## config.mk

```make
export PLATFORM = ihp-sg13g2
export DESIGN_NAME = sha256_msg_padder
export DESIGN_NICKNAME = d
export VERILOG_FILES = /design/src/rtl/sha256_msg_padder.sv
export SDC_FILE = /design/constraint.sdc
export NUM_CORES = 1
export LEC_CHECK = 0
export ABC_AREA = 0
export BUFFER_PORTS_ARGS = -buffer_cell sg13g2_buf_2
export CORE_ASPECT_RATIO = 0.8
export CORE_MARGIN = 20
export CORE_UTILIZATION = 35
export DETAILED_ROUTE_END_ITERATION = 10
export HOLD_SLACK_MARGIN = 0.12
export MAX_ROUTING_LAYER = Metal4
export SYNTH_ARGS = -nofsm -noshare
export SYNTH_HDL_FRONTEND = slang
export SYNTH_SLANG_ARGS = --single-unit
```

## constraint.sdc

```tcl
create_clock -name clk -period 3.6 [get_ports clk]
set_input_delay 0 -clock clk [delete_from_list [all_inputs] [get_ports clk]]
set_output_delay 0 -clock clk [all_outputs]
set_load 0.005 [all_outputs]
```

## src/rtl/sha256_msg_padder.sv

```systemverilog
// sha256_msg_padder: packs a byte stream into SHA-256 padded 32-bit message-schedule words.
// Ports: clk/rst (async, active-high); start opens a new message;
//   data_in/data_valid/data_last/data_ready form the byte stream in;
//   word_out/word_valid/word_ready form the word stream out, tagged with
//   word_idx (0-15 in block), block_last, msg_last; msg_done pulses after the
//   final word is taken; err is the sticky dropped-byte flag.
// Build option: define SHA256_PAD_ERR_EN to enable err detection (else err=0).
module sha256_msg_padder (
  input  logic        clk,
  input  logic        rst,
  input  logic        start,
  input  logic [7:0]  data_in,
  input  logic        data_valid,
  input  logic        data_last,
  output logic        data_ready,
  output logic [31:0] word_out,
  output logic        word_valid,
  input  logic        word_ready,
  output logic [3:0]  word_idx,
  output logic        block_last,
  output logic        msg_last,
  output logic        msg_done,
  output logic        err
);
  localparam logic [2:0] IDLE = 3'd0, ABSORB = 3'd1, PAD = 3'd2, LEN_HI = 3'd3, LEN_LO = 3'd4;
  logic [2:0]  state;
  logic [31:0] acc, acc_n, padded;
  logic [1:0]  lane;
  logic [60:0] cnt;
  logic        pend80, take, acc_w;
  logic [5:0]  sh;
  logic [63:0] bit_len;
  assign data_ready = (state == ABSORB) && !word_valid;
  assign take       = data_valid && data_ready;
  assign acc_w      = word_valid && word_ready;
  assign block_last = word_idx == 4'd15;
  assign bit_len    = {cnt, 3'b000};
  // acc_n drops the new byte into its lane; padded keeps the filled lanes and
  // appends 0x80 then zeros. A full word (sh==32) leaves padded==acc_n, so the
  // 0x80 marker has to follow as a separate word (pend80).
  always_comb begin
    acc_n  = (acc & ~(32'hFF00_0000 >> {lane, 3'b000})) | ({data_in, 24'h0} >> {lane, 3'b000});
    sh     = {1'b0, lane, 3'b000} + 6'd8;
    padded = (acc_n & ~(32'hFFFF_FFFF >> sh)) | (32'h8000_0000 >> sh);
  end
  always_ff @(posedge clk or posedge rst) begin
    if (rst) begin
      state      <= IDLE;
      acc        <= '0;
      lane       <= '0;
      cnt        <= '0;
      pend80     <= 1'b0;
      word_out   <= '0;
      word_valid <= 1'b0;
      word_idx   <= '0;
      msg_last   <= 1'b0;
      msg_done   <= 1'b0;
    end else begin
      msg_done <= 1'b0;
      if (start) begin
        state      <= ABSORB;
        lane       <= '0;
        cnt        <= '0;
        pend80     <= 1'b0;
        word_valid <= 1'b0;
        word_idx   <= '0;
        msg_last   <= 1'b0;
      end else begin
        // word_idx always names the word being offered, or the next one to load
        if (acc_w) begin
          word_valid <= 1'b0;
          word_idx   <= word_idx + 4'd1;
        end
        case (state)
          ABSORB: if (take) begin
            acc  <= acc_n;
            lane <= lane + 2'd1;
            cnt  <= cnt + 61'd1;
            if (data_last) begin
              word_out   <= padded;
              word_valid <= 1'b1;
              pend80     <= lane == 2'd3;
              state      <= PAD;
            end else if (lane == 2'd3) begin
              word_out   <= acc_n;
              word_valid <= 1'b1;
            end
          end
          PAD: if (!word_valid) begin
            word_valid <= 1'b1;
            pend80     <= 1'b0;
            word_out   <= pend80 ? 32'h8000_0000 : (word_idx == 4'd14) ? bit_len[63:32] : 32'h0;
            if (!pend80 && word_idx == 4'd14) state <= LEN_HI;
          end
          // the low length word follows in the same cycle the high one is taken
          LEN_HI: if (acc_w) begin
            word_out   <= bit_len[31:0];
            word_valid <= 1'b1;
            msg_last   <= 1'b1;
            state      <= LEN_LO;
          end
          LEN_LO: if (acc_w) begin
            msg_last <= 1'b0;
            msg_done <= 1'b1;
            state    <= IDLE;
          end
          default: ;
        endcase
      end
    end
  end
`ifdef SHA256_PAD_ERR_EN
  always_ff @(posedge clk or posedge rst) begin
    if (rst) err <= 1'b0;
    else if (start) err <= 1'b0;
    else if (data_valid && state != ABSORB) err <= 1'b1;
  end
`else
  assign err = 1'b0;
`endif
endmodule

```

==> results.md, run 1 <==
- Run status: finished with violations
- Failing checks: max-fanout violations
- Hold path depth: 3
- Worst Setup Start Kind: register
- DRC viols: 0
- Total core area: 0.0390 mm^2
- Root Driver: buf_8
- Leading cell types in the layout, fill and taps excluded: dfrbpq_1, mux2_1, nor2_1, buf_1, buf_2
- YS warnings: 1
- Initial drt markers: 328
- Final ANT Viol Nets: 0
- Worst-path clk slew: 20 ps
- Area delta synth->final: 14.4%
- Die width: 265 um
- Share of cells above drive strength 1: 0.136
- Post-CTS Setup Bufs: 0
- Worst Hold Class: primary input to register
- Skew final: 12.6 ps
- Least-Margin Pin Slew: 894 ps
- TritonCTS Buffers: 49
- Most common cell after layout, fill and taps aside: dfrbpq_1
- Ant diodes: 0
- Drt wl/cell: 31.8 um
- WP data arrival: 2550 ps
- Register area share after synthesis: 0.479
- Total wire length: 29,400 um
- Clock period minus final worst setup slack: 2310 ps
- Initial antenna violation count: 0
- Setup crit end kind: register
- Total gr overflow: 0
- Clock Latency Late Sink: 370 ps
- Total of max-cap violations: 0
- Die footprint: 0.0581 mm^2
- Setup Viol. Count Final: 0
- Netlist cell types: 35
- Clock sink count: 138
- Normalized max-slew margin: 0.643
- Avg Cell Area, Syn: 17.4 um^2
- 1st-pass router iterations: 4
- Post-Synthesis Cells: 810
- Top-level I/O count: 56
- First-pass GRT wire length: 44,800 um
- Layout Nets: 933
- Site Rows: 46
- Final hold violations: 0
- Max Buffers Root-to-Sink: 3
- Dpl hpwl: 22,200 um
- Required time of the critical path: 3840 ps
- Die height: 220 um
- Gr usage total: 0.0929
- Cell Area, Synth: 0.0141 mm^2
- Final core occ: 0.414
- Taps Inserted: 0
- PortBufs: 54
- Reg2reg path depth: 9
- PD cells: 352 mW/mm^2
- Number of global-route vias before repair: 6,664
- Slew Viols, Final: 0
- Filler cells: 2,315
- CTS tree: built
- Placer's final routability congestion estimate: 0.609
- Max FO, Critical Path: 8
- RSZ-0062 raised after global routing: no
- Yosys reg bits: 138
- Setup TNS: 0 ps
- Critical path class: register to register
- Most used DFF post-synth: dfrbpq_1
- Clock H-tree levels: 5
- Fmax achieved: 0.433 GHz
- Max IR drop VDD: 0.00441 V
- Pins over their fanout limit: 1
- Vias per cell: 6.66
- Largest net degree at the start of global routing: 17
- Starting density of the core: 0.362
- Finished Layout Cells: 927
- Leakage: 1530 nW
- Via count: 6,175
- Final period utilization: 0.642
- Syn nets: 824
- Placed cells: 855
## worst max-delay path: stages, from the launching register on
cell and delay, ps:
dfrbpq_1 210, buf_1 150, nor2b_1 120, nand4_1 190, a221oi_1 760, buf_2 290
buf_1 160, buf_1 180, nor2_1 60, a21oi_1 70
## cells in the mapped netlist, types with 2 or more instances
cell | count | area share
buf_1 | 56 | 0.029
a21oi_1 | 45 | 0.029
inv_1 | 26 | 0.010
nand3_1 | 30 | 0.019
or2_1 | 5 | 0.0032
dfrbpq_1 | 138 | 0.48
and3_1 | 10 | 0.0090
a221oi_1 | 18 | 0.019
nand2_1 | 44 | 0.023
nor2b_1 | 30 | 0.019
nor4_2 | 7 | 0.011
or4_1 | 5 | 0.0051
mux2_1 | 96 | 0.12
or3_1 | 8 | 0.0072
a22oi_1 | 21 | 0.016
buf_8 | 3 | 0.0050
nand2b_1 | 10 | 0.0064
nor2_1 | 90 | 0.046
nor4_1 | 6 | 0.0046
nor3_1 | 7 | 0.0045
and4_1 | 9 | 0.0093
o21ai_1 | 25 | 0.016
a21o_1 | 5 | 0.0045
nor3_2 | 12 | 0.014
xor2_1 | 15 | 0.015
nand4_1 | 22 | 0.017
buf_4 | 6 | 0.0062
nor2_2 | 2 | 0.0015
xnor2_1 | 12 | 0.012
and2_1 | 15 | 0.0096
nand3b_1 | 10 | 0.0090
buf_2 | 19 | 0.012
## repair_timing
item                       4_1_cts  5_1_grt
hold endpoints to repair        63        0
resized for setup                0        0
hold buffers                    13        0
setup endpoints to repair        0        0
## layout make-up
class	count	area, um^2	share of cell area
clock inverters	10	54.4	0.00337
clock buffers	49	1500	0.0932
flip-flops and latches	138	6760	0.419
repair buffers	143	1260	0.0778
tie cells	1	7.26	0.000449
multi-input cells	560	6420	0.398
inverters	26	142	0.00877
## path summary, 6_finish.rpt
kind / slack [ps] / startpoint / to
max reg2reg: 1290 / word_valid / word_out[29]
min in group asynchronous: 370 / rst / cnt[35]
min: 270 / data_in[7] / acc[15]
max in group asynchronous: 2290 / rst / state[0]
min reg2reg: 300 / word_out[3] / word_out[3]
max: 1290 / word_valid / word_out[29]
## through the flow
step / worst slack, ps / hold slack, ps / instance area (um^2) / power (mW)
final: 1290 / 269 / 16100 / 5.68
after global placement: 1480 / 224 / 14400 / 3.78
after floorplan: 1040 / 131 / 14100 / 3.40
after global routing: 1140 / 266 / 16100 / 5.91
after detailed placement: 1340 / 223 / 14400 / 3.79
after CTS: 1340 / 259 / 16100 / 5.70
## where the power goes
group	total [mW]	internal, mW	switching (mW)
logic	1.11	0.524	0.589
clock network	1.90	1.32	0.577
registers	2.67	2.54	0.125
total	5.68	4.39	1.29
## state kept, by name (all words and copies together) (netlist names)
name	count
state	3
acc	32
word_idx	4
cnt	61
word_valid	1
pend80	1
msg_done	1
lane	2
msg_last	1
word_out	32
## routing by layer
layer,vias to the layer above,wire length [um],track usage
Metal1,3156,-,-
Metal4,0,359,0.000224
Metal3,73,15700,0.128
Metal2,2946,13400,0.141
Metal5,-,0,-
## cells by family after synthesis
logic type | count (synthesis) | share of synthesized area
multiplexers | 96 | 0.123
XOR/XNOR | 27 | 0.0278
other | 1 | 0.000514
flip-flops | 138 | 0.479
AO/OA/AOI/OAI | 114 | 0.0841
AND/OR/NAND/NOR | 323 | 0.220
buffers and inverters | 111 | 0.0654
(Power assumes the default switching activity.)
==> inputs of run 2 (changes only) <==
==> constraint.sdc (replaced) <==
create_clock -name clk -period 2.3 [get_ports clk]
set_input_delay 0 -clock clk [delete_from_list [all_inputs] [get_ports clk]]
set_output_delay 0 -clock clk [all_outputs]
set_load 0.005 [all_outputs]
==> run 2 against run 1 <==
Compared with the run above:
- the flow still finishes with violations (max-fanout violations)
- critical path depth is 2 lower
- via count rose by 0.74%
- clock skew decreased by 3.0 ps
- global-route usage rose by 0.18 points
- largest power group unchanged
==> results.md, run 2 (same netlist as run 1, synthesis figures left out) <==
- Run status: finished with violations
- Failing checks: max-fanout violations
- Drt wl/cell: 32.0 um
- Area delta synth->final: 15.4%
- Max IR drop VDD: 0.00432 V
- Clock sink count: 138
- Layout Nets: 946
- Pins over their fanout limit: 1
- Ant diodes: 0
- Worst Hold Class: primary input to register
- Total core area: 0.0390 mm^2
- Worst Setup Start Kind: register
- Top-level I/O count: 56
- Required time of the critical path: 2550 ps
- Placer's final routability congestion estimate: 0.609
- Total gr overflow: 0
- Max Buffers Root-to-Sink: 3
- Setup TNS: 0 ps
- Total of max-cap violations: 0
- Number of global-route vias before repair: 6,657
- Filler cells: 2,352
- Taps Inserted: 0
- Most common cell after layout, fill and taps aside: dfrbpq_1
- Initial drt markers: 303
- Site Rows: 46
- Normalized max-slew margin: 0.810
- Dpl hpwl: 22,500 um
- Clock H-tree levels: 5
- Placed cells: 866
- Final core occ: 0.418
- PortBufs: 54
- Total wire length: 30,000 um
- Final period utilization: 0.862
- Largest net degree at the start of global routing: 17
- CTS tree: built
- Placed inst area: 0.0145 mm^2
- Fmax achieved: 0.505 GHz
- Largest regs: cnt (61), acc (32), word_out (32)
- WP data arrival: 2230 ps
- Vias per cell: 6.62
- Skew final: 9.51 ps
- PD cells: 547 mW/mm^2
- Largest register FFs: 61
- Least-Margin Pin Slew: 476 ps
- Leakage: 1520 nW
- Die height: 220 um
- 1st-pass router iterations: 4
- Post-CTS Resized: 0
- Register name with the most flops: cnt
- RSZ-0062 raised after global routing: no
- Post-CTS Setup Bufs: 0
- Via count: 6,221
- Clock period minus final worst setup slack: 1980 ps
- Fin area: 0.0163 mm^2
- Share of cells above drive strength 1: 0.140
- Starting density of the core: 0.362
- Max FO, Critical Path: 8
- First-pass GRT wire length: 46,000 um
- Finished Layout Cells: 940
- Slew Viols, Final: 0
- Clock Latency Late Sink: 370 ps
- Critical path class: register to register
- Die width: 265 um
- Die footprint: 0.0581 mm^2
- Final ANT Viol Nets: 0
- Gr usage total: 0.0948
- TritonCTS Buffers: 49
- Worst-path clk slew: 20 ps
- DRC viols: 0
- Setup Viol. Count Final: 0
- Root Driver: buf_8
- Leading cell types in the layout, fill and taps excluded: dfrbpq_1, mux2_1, nor2_1, buf_1, buf_2
- Setup crit end kind: register
- Final hold violations: 0
- Initial antenna violation count: 0
-- run 2: changes by cell type in the layout (fill, tap and decap cells not counted) --
cell / previous run / this run
buf_1: 75 / 81
buf_2: 55 / 58
buf_4: 0 / 1
buf_8: 33 / 34
dlygate4sd3_1: 13 / 15
inv_1: 36 / 35
inv_2: 0 / 1
-- run 2: worst max-delay path: stages (launching register included) --
cell	delay, ps
dfrbpq_1	210
and4_1	220
nand4_1	410
or4_1	390
buf_1	210
buf_1	150
nor3_2	110
mux2_1	170
-- run 2: what timing repair did --
| action | 4_1_cts | 5_1_grt |
|---|---|---|
| hold buffers | 15 | 0 |
| setup endpoints to repair | 0 | 0 |
| hold endpoints to repair | 69 | 0 |
-- run 2: final timing paths --
check	cells past startpoint	to	slack, ps	from
worst max-delay path	7	cnt[56]	320	cnt[9]
worst min-delay path	3	cnt[26]	200	start
worst max register to register	7	cnt[56]	320	cnt[9]
worst min register to register	2	word_out[23]	300	word_out[23]
max in group asynchronous	6	cnt[4]	1250	rst
min in group asynchronous	3	word_out[11]	290	rst
-- run 2: report_power, final --
part	switching (mW)	internal [mW]
clock	0.900	2.07
combinational	0.918	0.847
sequential	0.199	3.98
total	2.02	6.90
-- run 2: metal layers --
metal	GRT usage	vias to the layer above	routed length, um
Metal5	-	-	0
Metal3	0.128	115	15500
Metal1	-	3185	-
Metal4	0.00202	0	621
Metal2	0.145	2921	13900
-- run 2: area by class of cell --
| type | count | area (um^2) | share of cell area |
|---|---|---|---|
| inverters | 26 | 143 | 0.00880 |
| repair buffers | 156 | 1400 | 0.0858 |
| tie cells | 1 | 7.26 | 0.000446 |
| clock inverters | 10 | 54.4 | 0.00334 |
| flip-flops and latches | 138 | 6760 | 0.415 |
| multi-input cells | 560 | 6420 | 0.394 |
| clock buffers | 49 | 1500 | 0.0923 |
-- run 2: stage by stage --
stage                     setup slack, ps  hold WS (ps)  power, mW
after floorplan                       868           131       5.30
after global placement                408           212       5.94
after detailed placement              340           213       5.95
after CTS                             341           169       8.95
after global routing                  187           191       9.28
final                                 318           198       8.92
==> inputs of run 3 (changes only) <==
--- a/config.mk
+++ b/config.mk
@@ -7,9 +7,11 @@
 export LEC_CHECK = 0
 export ABC_AREA = 0
 export BUFFER_PORTS_ARGS = -buffer_cell sg13g2_buf_2
+export CAP_MARGIN = 20
 export CORE_ASPECT_RATIO = 0.8
 export CORE_MARGIN = 20
 export CORE_UTILIZATION = 35
+export CTS_BUF_LIST = sg13g2_buf_16
 export DETAILED_ROUTE_END_ITERATION = 10
 export HOLD_SLACK_MARGIN = 0.12
 export MAX_ROUTING_LAYER = Metal4
==> run 3 against run 2 <==
Compared with the run above:
- hold slack got worse by 25 ps
- utilization increased by 1.8 points
- the flow still finishes with violations (max-fanout violations)
- fmax decreased by 0.81%
- highest routed layer unchanged
- largest power group is now the clock network
- worst setup slack got worse by 16 ps
- critical path depth unchanged
- combinational power about the same
==> results.md, run 3 (same netlist as run 1, synthesis figures left out) <==
- Run status: finished with violations
- Failing checks: max-fanout violations
- Total of max-cap violations: 0
- Critical path class: register to register
- Fmax achieved: 0.501 GHz
- Share of cells above drive strength 1: 0.141
- Largest register FFs: 61
- Vias per cell: 6.67
- Required time of the critical path: 2460 ps
- Final core occ: 0.436
- Worst Hold Class: primary input to register
- Max Buffers Root-to-Sink: 3
- Max IR drop VDD: 0.00557 V
- Final period utilization: 0.869
- Ant diodes: 0
- Total power: 10.1 mW
- Placer's final routability congestion estimate: 0.609
- RR Endpoint: cnt[44]
- Reg2reg path depth: 7
- First-pass GRT wire length: 46,200 um
- Total wire length: 30,300 um
- Max FO, Critical Path: 8
- WP data arrival: 2160 ps
- Die height: 220 um
- Clock period minus final worst setup slack: 2000 ps
- Register name with the most flops: cnt
- Most common cell after layout, fill and taps aside: dfrbpq_1
- Die width: 265 um
- Die footprint: 0.0581 mm^2
- Final ANT Viol Nets: 0
- Setup TNS: 0 ps
- Leading cell types in the layout, fill and taps excluded: dfrbpq_1, mux2_1, nor2_1, buf_1, buf_2
- Largest regs: cnt (61), acc (32), word_out (32)
- Leakage: 1500 nW
- Total core area: 0.0390 mm^2
- Least-Margin Pin Slew: 476 ps
- Clock H-tree levels: 5
- Drt wl/cell: 32.3 um
- Worst Setup Start Kind: register
- 1st-pass router iterations: 5
- PD cells: 597 mW/mm^2
- RR Startpoint: cnt[9]
- Normalized max-slew margin: 0.810
- Area delta synth->final: 20.3%
- Clock sink count: 138
- Layout Nets: 944
- Setup Viol. Count Final: 0
- Taps Inserted: 0
- Largest net degree at the start of global routing: 17
- Root Driver: buf_16
- PortBufs: 54
- Post-CTS Resized: 0
- TritonCTS Buffers: 49
- Worst-path clk slew: 20 ps
- Clock Latency Late Sink: 290 ps
- Skew final: 8.11 ps
- Final hold violations: 0
- Via count: 6,257
- Top-level I/O count: 56
- Slew Viols, Final: 0
- Number of global-route vias before repair: 6,660
- Site Rows: 46
- Setup crit end kind: register
- Min Hold Slack: 173 ps
- Crit path launch: cnt[9]
- Critical Path End: cnt[44]
- Register-to-register setup slack: 300 ps
- RSZ-0062 raised after global routing: no
- Total gr overflow: 0
- Gr usage total: 0.0956
- DRC viols: 0
- Initial antenna violation count: 0
- Starting density of the core: 0.362
- Dpl hpwl: 22,500 um
- Initial drt markers: 272
- CTS tree: built
- Pins over their fanout limit: 1
run 3: repair_timing:
action	4_1_cts	5_1_grt
hold endpoints to repair	50	0
setup buffers	0	0
hold buffers	13	0
setup endpoints to repair	0	0
run 3: report_power, final:
group	total, mW	switching [mW]	internal (mW)
Combinational	1.77	0.928	0.845
Clock	4.19	1.09	3.09
Sequential	4.18	0.199	3.98
run 3: area by class of cell:
| cell class | count | area [um^2] |
|---|---|---|
| fillers | 2279 | 22000 |
| flip-flops and latches | 138 | 6760 |
| multi-input cells | 560 | 6420 |
| clock buffers | 49 | 2220 |
| repair buffers | 154 | 1360 |
| inverters | 26 | 143 |
| clock inverters | 10 | 54.4 |
| tie cells | 1 | 7.26 |
run 3: how the worst min path moves through the flow:
stage                    start       end  slack (ps)  depth (start not counted)
finish               data_last  state[1]         170                          5
CTS                  data_last  state[1]         140                          5
detailed placement       start   cnt[24]         210                          2
floorplan           data_in[7]   acc[15]         130                          1
global route         data_last  state[1]         160                          5
global placement         start   cnt[23]         210                          2
run 3: routing by layer:
metal / global-route usage / vias to the layer above / routed length (um)
Metal3: 0.129 / 109 / 15600
Metal1: - / 3175 / -
Metal2: 0.148 / 2973 / 14200
Metal5: - / - / 0
Metal4: 0.00142 / 0 / 527
run 3: critical path, cell delays in order (launching register included):
cell and delay, ps:
dfrbpq_1 210, and4_1 220, nand4_1 410, or4_1 380, buf_1 220, buf_1 150, nor3_2 100, mux2_1 170
run 3: through the flow:
step	area (um^2)	cells	worst slack, ps
5_1_grt	17000	938	162
3_3_place_gp	14500	866	408
4_1_cts	17000	938	326
6_report	17000	938	302
3_5_place_dp	14500	866	340
2_1_floorplan	14100	810	868
